$ cat src/rtl/valu_fadd_arbiter.sv
// Shares one combinational float adder among N_REQ lanes, granting them round-robin and running one operation at a time.
// Operands are held ADD_LAT cycles; the result appears ADD_LAT+1 cycles after the grant cycle. Optional sticky flags: VALU_FADD_ARB_STICKY_EN.
module valu_fadd_arbiter #(
    parameter int N_REQ   = 4,
    parameter int ID_W    = 2,
    parameter int ADD_LAT = 2
) (
    input  logic                 clk,
    input  logic                 rst,
    input  logic [N_REQ-1:0]     req_valid,
    output logic [N_REQ-1:0]     req_ready,
    input  logic [32*N_REQ-1:0]  req_a,
    input  logic [32*N_REQ-1:0]  req_b,
    output logic [31:0]          fadd_a,
    output logic [31:0]          fadd_b,
    input  logic [31:0]          fadd_out,
    input  logic                 fadd_nan,
    input  logic                 fadd_ovf,
    output logic                 resp_valid,
    input  logic                 resp_ready,
    output logic [31:0]          resp_data,
    output logic                 resp_nan,
    output logic                 resp_ovf,
    output logic [ID_W-1:0]      resp_id,
    output logic                 busy
`ifdef VALU_FADD_ARB_STICKY_EN
    ,
    input  logic                 clr_sticky,
    output logic                 sticky_nan,
    output logic                 sticky_ovf
`endif
);

    localparam logic [1:0] IDLE = 2'd0;
    localparam logic [1:0] EXEC = 2'd1;
    localparam logic [1:0] RESP = 2'd2;

    logic [1:0]       state_q, state_d;
    logic [ID_W-1:0]  last_q, last_d;
    logic [3:0]       cnt_q, cnt_d;
    logic [31:0]      fadd_a_q, fadd_a_d;
    logic [31:0]      fadd_b_q, fadd_b_d;
    logic             resp_valid_q, resp_valid_d;
    logic [31:0]      resp_data_q, resp_data_d;
    logic             resp_nan_q, resp_nan_d;
    logic             resp_ovf_q, resp_ovf_d;
    logic [ID_W-1:0]  resp_id_q, resp_id_d;

    logic [N_REQ-1:0] gnt_oh;
    logic [ID_W-1:0]  gnt_idx;
    logic             gnt_any;
    logic [31:0]      sel_a, sel_b;
    logic             capture;

    // Round-robin search: candidate k is (last+1+k) mod N_REQ, first valid wins.
    always_comb begin
        int pos;
        gnt_oh  = '0;
        gnt_idx = '0;
        gnt_any = 1'b0;
        sel_a   = '0;
        sel_b   = '0;
        pos     = 0;
        for (int k = 0; k < N_REQ; k++) begin
            pos = int'(last_q) + 1 + k;
            if (pos >= N_REQ) pos = pos - N_REQ;
            for (int i = 0; i < N_REQ; i++) begin
                if (!gnt_any && req_valid[i] && (pos == i)) begin
                    gnt_any   = 1'b1;
                    gnt_oh[i] = 1'b1;
                    gnt_idx   = ID_W'(i);
                    sel_a     = req_a[32*i +: 32];
                    sel_b     = req_b[32*i +: 32];
                end
            end
        end
    end

    assign req_ready = (state_q == IDLE && !rst) ? gnt_oh : '0;

    always_comb begin
        state_d      = state_q;
        last_d       = last_q;
        cnt_d        = cnt_q;
        fadd_a_d     = fadd_a_q;
        fadd_b_d     = fadd_b_q;
        resp_valid_d = resp_valid_q;
        resp_data_d  = resp_data_q;
        resp_nan_d   = resp_nan_q;
        resp_ovf_d   = resp_ovf_q;
        resp_id_d    = resp_id_q;
        capture      = 1'b0;
        case (state_q)
            IDLE: begin
                if (gnt_any) begin
                    fadd_a_d  = sel_a;
                    fadd_b_d  = sel_b;
                    resp_id_d = gnt_idx;
                    last_d    = gnt_idx;
                    cnt_d     = 4'(ADD_LAT - 1);
                    state_d   = EXEC;
                end
            end
            EXEC: begin
                if (cnt_q == 4'd0) begin
                    capture      = 1'b1;
                    resp_data_d  = fadd_out;
                    resp_nan_d   = fadd_nan;
                    resp_ovf_d   = fadd_ovf;
                    resp_valid_d = 1'b1;
                    state_d      = RESP;
                end else begin
                    cnt_d = cnt_q - 4'd1;
                end
            end
            RESP: begin
                if (resp_ready) begin
                    resp_valid_d = 1'b0;
                    state_d      = IDLE;
                end
            end
            default: state_d = IDLE;
        endcase
    end

    always_ff @(posedge clk) begin
        if (rst) begin
            state_q      <= IDLE;
            last_q       <= ID_W'(N_REQ - 1);
            cnt_q        <= '0;
            fadd_a_q     <= '0;
            fadd_b_q     <= '0;
            resp_valid_q <= 1'b0;
            resp_data_q  <= '0;
            resp_nan_q   <= 1'b0;
            resp_ovf_q   <= 1'b0;
            resp_id_q    <= '0;
        end else begin
            state_q      <= state_d;
            last_q       <= last_d;
            cnt_q        <= cnt_d;
            fadd_a_q     <= fadd_a_d;
            fadd_b_q     <= fadd_b_d;
            resp_valid_q <= resp_valid_d;
            resp_data_q  <= resp_data_d;
            resp_nan_q   <= resp_nan_d;
            resp_ovf_q   <= resp_ovf_d;
            resp_id_q    <= resp_id_d;
        end
    end

`ifdef VALU_FADD_ARB_STICKY_EN
    logic sticky_nan_q, sticky_nan_d;
    logic sticky_ovf_q, sticky_ovf_d;

    // A clear on the capture edge takes precedence over new flags.
    always_comb begin
        sticky_nan_d = sticky_nan_q;
        sticky_ovf_d = sticky_ovf_q;
        if (clr_sticky) begin
            sticky_nan_d = 1'b0;
            sticky_ovf_d = 1'b0;
        end else if (capture) begin
            sticky_nan_d = sticky_nan_q | fadd_nan;
            sticky_ovf_d = sticky_ovf_q | fadd_ovf;
        end
    end

    always_ff @(posedge clk) begin
        if (rst) begin
            sticky_nan_q <= 1'b0;
            sticky_ovf_q <= 1'b0;
        end else begin
            sticky_nan_q <= sticky_nan_d;
            sticky_ovf_q <= sticky_ovf_d;
        end
    end

    assign sticky_nan = sticky_nan_q;
    assign sticky_ovf = sticky_ovf_q;
`else
    logic unused_capture;
    assign unused_capture = capture;
`endif

    assign fadd_a     = fadd_a_q;
    assign fadd_b     = fadd_b_q;
    assign resp_valid = resp_valid_q;
    assign resp_data  = resp_data_q;
    assign resp_nan   = resp_nan_q;
    assign resp_ovf   = resp_ovf_q;
    assign resp_id    = resp_id_q;
    assign busy       = (state_q != IDLE);

endmodule
$ cat config.mk
export PLATFORM = asap7
export DESIGN_NAME = valu_fadd_arbiter
export DESIGN_NICKNAME = d
export VERILOG_FILES = /design/src/rtl/valu_fadd_arbiter.sv
export SDC_FILE = /design/constraint.sdc
export NUM_CORES = 1
export LEC_CHECK = 0
export BUFFER_PORTS_ARGS = -buffer_cell BUFx4_ASAP7_75t_R
export CORE_MARGIN = 2.5
export CORE_UTILIZATION = 50
export CORNER = WC
export DETAILED_ROUTE_END_ITERATION = 10
export GPL_ROUTABILITY_DRIVEN = 0
export PLACE_DENSITY = 0.88
export SETUP_SLACK_MARGIN = 15.0
export SLEW_MARGIN = 40
export SYNTH_ARGS = -nofsm -noshare
export SYNTH_HDL_FRONTEND = slang
export SYNTH_SLANG_ARGS = --single-unit
$ cat constraint.sdc
# times in ps, capacitances in fF
create_clock -name clk -period 980 [get_ports clk]
set_input_delay 98 -clock clk [delete_from_list [all_inputs] [get_ports clk]]
set_output_delay 98 -clock clk [all_outputs]
set_load 10 [all_outputs]
### Word-level counts from Yosys, hierarchy flattened

Index checks and enable logic that the tools add are counted.

* flip-flop bits (word level): 109
* bits in latches: 0
* bits in writable memories: 0
* bits in read-only memories: 0
* bits of input ports: 297
* output and inout port bits: 106
* logic and storage cells: 196
* memories kept: 0

* add/subtract/negate cells: 9
* multiply operators: 0
* divide/modulo/power cells: 0
* magnitude comparators: 4
* equal/unequal tests: 18
* shifts and indexed selects: 0
* muxes and demuxes: 93
* bitwise logic cells: 0
* reductions and logical operators: 62

Operators with widths (count)
* $mux W32: 36
* $eq A32 B3 Y1 const B: 8
* $eq A32 B2 Y1 const B: 4
* $logic_not A32 Y1: 4
* $ge A32 B4 Y1 const B: 3
* $sub A32 B4 Y32 const B: 3
* $mux W1: 34
* $mux W2: 17
* $add A32 B2 Y32 const B: 1
* $add A32 B3 Y32 const B: 1
* $logic_and A1 B1 Y1: 32
* $logic_not A1 Y1: 16
* $mux W4: 3
* $reduce_and A3 Y1: 3
* $ne A2 B2 Y1 const B: 4
* $pmux W4 S2: 1
* $pmux W2 S3: 1
* $reduce_bool A2 Y1: 3
* $sub A4 B3 Y5 const B: 1
* $add A3 B2 Y4 const B: 1
* $ge A4 B3 Y1 const B: 1
* $logic_not A4 Y1: 1
* $reduce_and A2 Y1: 2
* $sub A4 B1 Y4 const B: 1
* 5 further kinds: 5

### Logic depth before layout (Yosys ltp)

Gate-level depths: netlist of run 1.

* word-level depth: 68
* gate-level depth with buffers: 8
* mapped depth without buffers: 5

### Worst setup path before layout of run 1

No wires, ideal clock.

* kind: input-to-output
* from: in req_valid[3]
* to: out req_ready[1]
* data arrival time: 395.1 ps
* required time: 882.0 ps
* setup slack: 486.9 ps
* stages: 6
* buffers on the path: 2
* cells stage by stage: BUFx6f -> OR3x1 -> AOI211x1 -> OR2x2 -> BUFx2 -> AND2x2

* longest elaborated chain between the ends: 44
* elaborated cells between the ends (all ways): 46
* those cells by class: mux (14); reduce/logical (32)

RTL lines
* from (decl): RTL line 10 `input logic [N_REQ-1:0] req_valid,`
* $logic_and A1 B1 Y1 (2 in series): RTL line 68 `if (!gnt_any && req_valid[i] && (pos == i)) begin`
* $mux W1: RTL line 68
* $logic_not A1 Y1: RTL line 68
* $logic_and A1 B1 Y1 (2 in series): RTL line 68
* $mux W1: RTL line 68
* $logic_not A1 Y1: RTL line 68
* $logic_and A1 B1 Y1 (2 in series): RTL line 68
* $mux W1: RTL line 68
* (+23 left out)
* $mux W1: RTL line 68
* $logic_not A1 Y1: RTL line 68
* $logic_and A1 B1 Y1 (2 in series): RTL line 68
* $mux W1: RTL line 68
* $logic_not A1 Y1: RTL line 68
* $logic_and A1 B1 Y1 (2 in series): RTL line 68
* $mux W1 *: RTL line 68
* $mux W4 *: RTL line 79 `assign req_ready = (state_q == IDLE && !rst) ? gnt_oh : '0;`
* to (decl): RTL line 11 `output logic [N_REQ-1:0] req_ready,`

Mark *: on every way between the ends. The rest lies on a longest branch, timed or not.

### Final worst setup path of run 1

* from: reg last_q[0]
* to: out req_ready[1]

* longest elaborated chain between the ends: 59
* elaborated cells between the ends (all ways): 88
* those cells by class: add/sub (8); order compare (4); eq/ne (10); mux (22); reduce/logical (44)

RTL lines
* from (decl): RTL line 39 `logic [ID_W-1:0] last_q, last_d;`
* from (signal assigned): RTL line 129 `last_q <= ID_W'(N_REQ - 1);`
* from (signal assigned): RTL line 140 `last_q <= last_d;`
* $add A2 B1 Y3 *: RTL line 65 `pos = int'(last_q) + 1 + k;`
* $sub A32 B4 Y32 / $ge A32 B4 Y1 (equally long branches): RTL line 66 `if (pos >= N_REQ) pos = pos - N_REQ;`
* $mux W32: RTL line 66
* $logic_not A32 Y1: RTL line 68
* $logic_and A1 B1 Y1: RTL line 68
* $mux W1: RTL line 68
* $logic_not A1 Y1: RTL line 68
* $logic_and A1 B1 Y1 (2 in series): RTL line 68
* (+40 left out)
* $mux W1: RTL line 68
* $logic_not A1 Y1: RTL line 68
* $logic_and A1 B1 Y1 (2 in series): RTL line 68
* $mux W1: RTL line 68
* $logic_not A1 Y1: RTL line 68
* $logic_and A1 B1 Y1 (2 in series): RTL line 68
* $mux W1 *: RTL line 68
* $mux W4 *: RTL line 79

Marked as above.

==> results of run 1 <==
==> registers in the layout, summed over array words and instances (netlist names), 2 cells and up <==
name	cells
cnt_q	4
fadd_a	32
fadd_b	32
last_q	2
resp_data	32
resp_id	2
state_q	2
==> per-layer routing <==
layer	wire [um]	vias to the layer above
M2	1040	4387
M6	0	0
M7	0	-
M5	524	0
M4	655	281
M3	1360	831
M1	-	3259
==> final timing paths <==
kind / cells past startpoint / to / from
max: 6 / req_ready[1] / last_q[0]
max reg2reg: 7 / resp_data[6] / state_q[0]
min reg2reg: 2 / cnt_q[3] / cnt_q[3]
min: 2 / state_q[1] / rst
==> worst reg2reg max path, delay by kind of cell (launching register included) <==
family	cells	stage delay (ps)
compound gates	1	63
flops	1	121
buf+inv	4	213
simple gates	2	140
==> kinds of logic after synthesis <==
| kind of cell | count (synthesis) |
|---|---|
| AND/OR/NAND/NOR | 48 |
| flip-flops | 109 |
| AO/OA/AOI/OAI | 350 |
| buffers and inverters | 214 |
==> final cells by class <==
class	instances	area, um^2	share of cell area, %
clock buffer	9	0.919	0.691
clock inverter	7	1.34	1.01
inverter	111	4.90	3.69
multi-input combinational	398	45.8	34.5
sequential	109	31.8	23.9
tap	98	2.86	2.15
timing repair buffer	434	45.3	34.1
==> placed cells by master (no fill, tap or decap) <==
cell            n
CKINVDCx5p33    1
INVx6           2
AOI21x1         3
OR3x1           8
AND3x1          5
AND2x2         15
INVx4           1
AOI211x1        1
NOR2x1          5
OA211x2        38
INVx1         110
AO32x1          1
AO222x2         2
OAI21x1         3
BUFx4         411
BUFx2           7
AO221x1        63
BUFx12          3
BUFx6f         13
INVx3           2
DFFHQNx1      109
BUFx12f         2
CKINVDCx8       2
OR2x2           1
NAND3x1         1
BUFx3           7
AO21x1         45
AO22x1         63
OR4x1           3
AND4x1          4
OA21x2        123
NAND2x1         6
AO32x2          1
OA31x2          6
AO211x2         1
==> report_power, final <==
part	total [mW]	switching (mW)	internal, mW
clock	0.0576	0.0401	0.0175
combinational	0.272	0.149	0.121
sequential	0.145	0.00732	0.138
==> impl_metrics.json, run 1 <==
{
  "cp.arrival_ps": 595,
  "clock_path_buffers": 2,
  "core_um2": 177,
  "synthDominantCellAreaShare_pct": 35.2,
  "worstSetupPathType": "flop to output port",
  "startpoint_type": "flop",
  "routed_wl_mm": 3.58,
  "netlist_top_cells_count": "OA21x2, INVx1, DFFHQNx1, BUFx2",
  "first_global_vias": 8051,
  "clock-sinks": 109,
  "synth_comb_area_leader": "compound AO/OA/AOI/OAI gates",
  "cts_setup_buffers": 0,
  "post_cts_resized": 0,
  "drt_iter0_drc": 238,
  "core.rowCount": 49,
  "drc": 0,
  "yosys.area.top_type": "DFFHQNx1",
  "slew_violations": 0,
  "skew_ps": 8.31,
  "p_leak_nw": 1790,
  "max_freq_mhz": 1440,
  "relSlewSlack_pct": 46.9,
  "die_w_um": 18.4,
  "status": "complete, no violations",
  "r2r_slack_ps": 423,
  "vias_per_cell": 7.51,
  "fin_cells": 1166,
  "synth_compound_gate_area_share_pct": 45.8,
  "synth_warnings": 1,
  "synthCells": 721,
  "fin_nets": 1360,
  "power-per-cell-area_nw_per_um2": 3570,
  "fin_hold_ws_ps": 28.5,
  "crit_slowest_cell": "DFFHQNx1",
  "synth-adder-area-share_pct": 0,
  "ys_types": 26,
  "post-place-ws_ps": 388,
  "io_pins": 403,
  "synthesis.area_um2": 90.3,
  "report.final.hold_viol_count": 0,
  "post-route-period-util_pct": 70.7,
  "grt-ovfl-total": 0,
  "rsz0062_at_grt": "no",
  "synth_ff_type": "DFFHQNx1",
  "cts_hold_buf": 0,
  "tns_ps": 0,
  "drt-wirelength-per-cell_um": 3.07,
  "fin_ws_ps": 287,
  "grtUsagem4_pct": 9.69,
  "async_reset_ff_share_pct": 0,
  "numCtsBuffers": 9,
  "htree_levels": 3,
  "grt_max_degree": 74,
  "avgSynthCellArea_um2": 0.125,
  "clkLatencyLatePin_ps": 102,
  "grt_use_total_pct": 12.1,
  "finalCriticalPeriod_ps": 693,
  "synth_simple_gate_area_share_pct": 4.84,
  "path_cells": "OR3x1 -> AOI211x1 -> OR2x2 -> BUFx6f -> AND2x2 -> BUFx4",
  "m3_usage_pct": 19.8,
  "drive_gt1_share_pct": 59.7,
  "hold_class": "primary input to flop",
  "synthXorXnorAreaFrac_pct": 0,
  "busiest_layer": "M2",
  "critPathMaxFanout": 19,
  "syn_to_final_growth_pct": 47.1,
  "critPathCaptureType": "output port",
  "placedCellCount": 1143,
  "port_buffers": 402,
  "antenna_cells_inserted": 0,
  "m2_usage_pct": 21.0,
  "yosysSeqAreaShare_pct": 35.2,
  "ys_seq_elements": 109,
  "synth_fp_nets": 1018,
  "setup_viol": 0,
  "placed_area_um2": 129,
  "final_area_um2": 133,
  "ir_worst_vdd_mv": 1.43,
  "tightest_slew_ps": 170,
  "n_fill_cell": 905,
  "clk_pin_slew_ps": 53,
  "start_util_pct": 51.0,
  "drv_cap": 0,
  "path_buf_inv": 2,
  "synthTopCellsByArea": "DFFHQNx1, OA21x2, AO221x1",
  "crit_family": "simple AND/OR/NAND/NOR gates",
  "dr.pass1.iters": 4,
  "die_area_um2": 340,
  "cts-root-buf": "BUFx4",
  "vias": 8758,
  "utilization_pct": 75.0,
  "finalPower_mw": 0.475,
  "postRouteAntennaNets": 0,
  "grt_first_pass_wirelength_mm": 5.00,
  "synth.most_common_cell": "OA21x2",
  "cts_tree": "built",
  "critPathRequiredTime_ps": 882,
  "hpwl_mm": 2.96,
  "max_stage_delay_ps": 130,
  "die_h_um": 18.4
}
Note: power is estimated with default switching activity, not from simulation.
==> inputs of run 2 (changes only) <==
- CORE_UTILIZATION: 50 -> 42
- PLACE_DENSITY: 0.88 -> 0.79
- clock period: 980 -> 580 ps (I/O delays scaled with it)
==> run 2 against run 1 <==
  * Sequential power rose by 68%
  * Critical path depth did not move
  * Global-route usage fell by 1.2 points
  * Non-clock buffer count rose by 34
  * Via count rose by 1.6%
  * Utilization fell by 9.9 points
  * Cell count rose by 3.8%
  * Clock skew rose by 1.6 ps
  * Design area rose by 2.2%
  * First-iteration DRC count rose by 13%
  * Flip-flop and latch count did not move
  * Largest cell class is now buffers
==> impl_metrics.json, run 2 (synthesis results as in run 1) <==
{
  "p_leak_nw": 1810,
  "critPathCaptureType": "output port",
  "finalPower_mw": 0.811,
  "clkLatencyLatePin_ps": 104,
  "placedCellCount": 1147,
  "p_switching_mw": 0.340,
  "die_area_um2": 387,
  "core.rowCount": 53,
  "grt_max_degree": 70,
  "worstSetupPathType": "flop to output port",
  "drt-wirelength-per-cell_um": 3.06,
  "io_pins": 403,
  "post-place-ws_ps": 87.1,
  "tightest_slew_ps": 174,
  "postRouteAntennaNets": 0,
  "clk_pin_slew_ps": 58,
  "finalCriticalPeriod_ps": 545,
  "tns_ps": 0,
  "htree_levels": 3,
  "ir_worst_vdd_mv": 2.49,
  "hold_class": "primary input to flop",
  "report.final.hold_viol_count": 0,
  "clock-sinks": 109,
  "drive_gt1_share_pct": 61.1,
  "clockPowerShare_pct": 13.2,
  "power-per-cell-area_nw_per_um2": 5980,
  "start_util_pct": 43.3,
  "first_global_vias": 7984,
  "drv_cap": 0,
  "p_int_mw": 0.469,
  "grt-ovfl-total": 0,
  "seqPwrFrac_pct": 30.1,
  "critPathRequiredTime_ps": 522,
  "max_stage_delay_ps": 109,
  "status": "complete, no violations",
  "grt_use_total_pct": 10.8,
  "numCtsBuffers": 9,
  "rr_worst_depth": 7,
  "path_depth": 6,
  "path_cells": "BUFx2 -> AO21x1 -> AOI211x1 -> OR2x6 -> AND2x2 -> BUFx4",
  "hold_depth": 3,
  "die_h_um": 19.7,
  "antenna_cells_inserted": 0,
  "setup_viol": 0,
  "skew_ps": 9.89,
  "hpwl_mm": 2.94,
  "drt_iter0_drc": 270,
  "core_um2": 209,
  "die_w_um": 19.7,
  "cts_tree": "built",
  "utilization_pct": 65.1,
  "n_fill_cell": 1038,
  "pwr-share-comb_pct": 56.6,
  "path_buf_inv": 2,
  "relSlewSlack_pct": 45.6,
  "clock_path_buffers": 2,
  "startpoint_type": "flop",
  "cp.arrival_ps": 487,
  "cts-root-buf": "BUFx4",
  "p_sw_share_pct": 41.9,
  "max_freq_mhz": 1830,
  "rsz0062_at_grt": "no",
  "post-route-period-util_pct": 94.0,
  "routed_wl_mm": 3.71,
  "critPathMaxFanout": 24,
  "fin_ws_ps": 34.9,
  "vias_per_cell": 7.36,
  "crit_family": "flip-flops",
  "mostFrequentLayoutCells": "BUFx4, OA21x2, INVx1, DFFHQNx1",
  "grt_first_pass_wirelength_mm": 5.06,
  "slew_violations": 0,
  "fin_nets": 1396,
  "dr.pass1.iters": 4,
  "syn_to_final_growth_pct": 50.3,
  "fin_cells": 1210,
  "layout_commonest_cell": "BUFx4",
  "crit_slowest_cell": "DFFHQNx1",
  "drc": 0,
  "vias": 8902,
  "port_buffers": 402
}
## run 2: cell types whose count changed in the layout (fill, tap and decap cells not counted), sizes merged
cell	delta
BUF	+34
CKINVDC	+2
INV	-2
AO32	+1
OA211	+1
## run 2: timing repair
| action | 4_1_cts | 5_1_grt |
|---|---|---|
| gates resized for setup | 1 | 2 |
| hold buffers | 3 | 33 |
| setup buffers | 2 | 4 |
| cloned | 1 | 1 |
| hold endpoints to repair | 5 | 33 |
| setup endpoints to repair | 3 | 3 |
| pin swaps | 2 | 2 |
## run 2: worst min-delay path, delay by kind of cell
kind / cells / cell delay, ps
buffers and inverters: 2 / 65
AO/OA/AOI/OAI: 1 / 17
## run 2: cell type report
type,instances,area [um^2],area share (%)
tap,106,3.09,2.28
clock buffer,9,0.919,0.677
timing repair buffer,468,47.0,34.6
multi-input combinational,400,46.1,34.0
inverter,111,4.88,3.60
clock inverter,7,2.00,1.47
sequential,109,31.8,23.4
## run 2: power groups by stage
stage	sequential (mW)	clock, mW	combinational (mW)
3_5_place_dp	0.253	0	0.449
6_report	0.244	0.107	0.460
5_1_grt	0.246	0.112	0.476
4_1_cts	0.245	0.108	0.452
3_3_place_gp	0.252	0	0.448
2_1_floorplan	0.251	0	0.336
## run 2: worst paths after layout
kind	from	slack (ps)	endpoint
max	last_q[1]	35	req_ready[1]
min	rst	10	state_q[1]
max reg2reg	last_q[0]	88	fadd_a[6]
min reg2reg	cnt_q[3]	88	cnt_q[3]
## run 2: stage by stage
step | hold slack [ps] | cell area [um^2]
after floorplan | 75.9 | 90.3
after global placement | 88.8 | 129
after detailed placement | 89.1 | 129
after CTS | 0.0439 | 132
after global routing | 2.05 | 136
final | 9.94 | 136
## run 2: metal layers
| metal | GRT usage [%] | up-vias | routed length [um] |
|---|---|---|---|
| M1 | - | 3338 | - |
| M3 | 16.0 | 850 | 1330 |
| M4 | 9.55 | 300 | 713 |
| M2 | 19.2 | 4412 | 1080 |
| M5 | 10.2 | 2 | 583 |
| M6 | 0 | 0 | 0 |
| M7 | 0 | - | 0 |
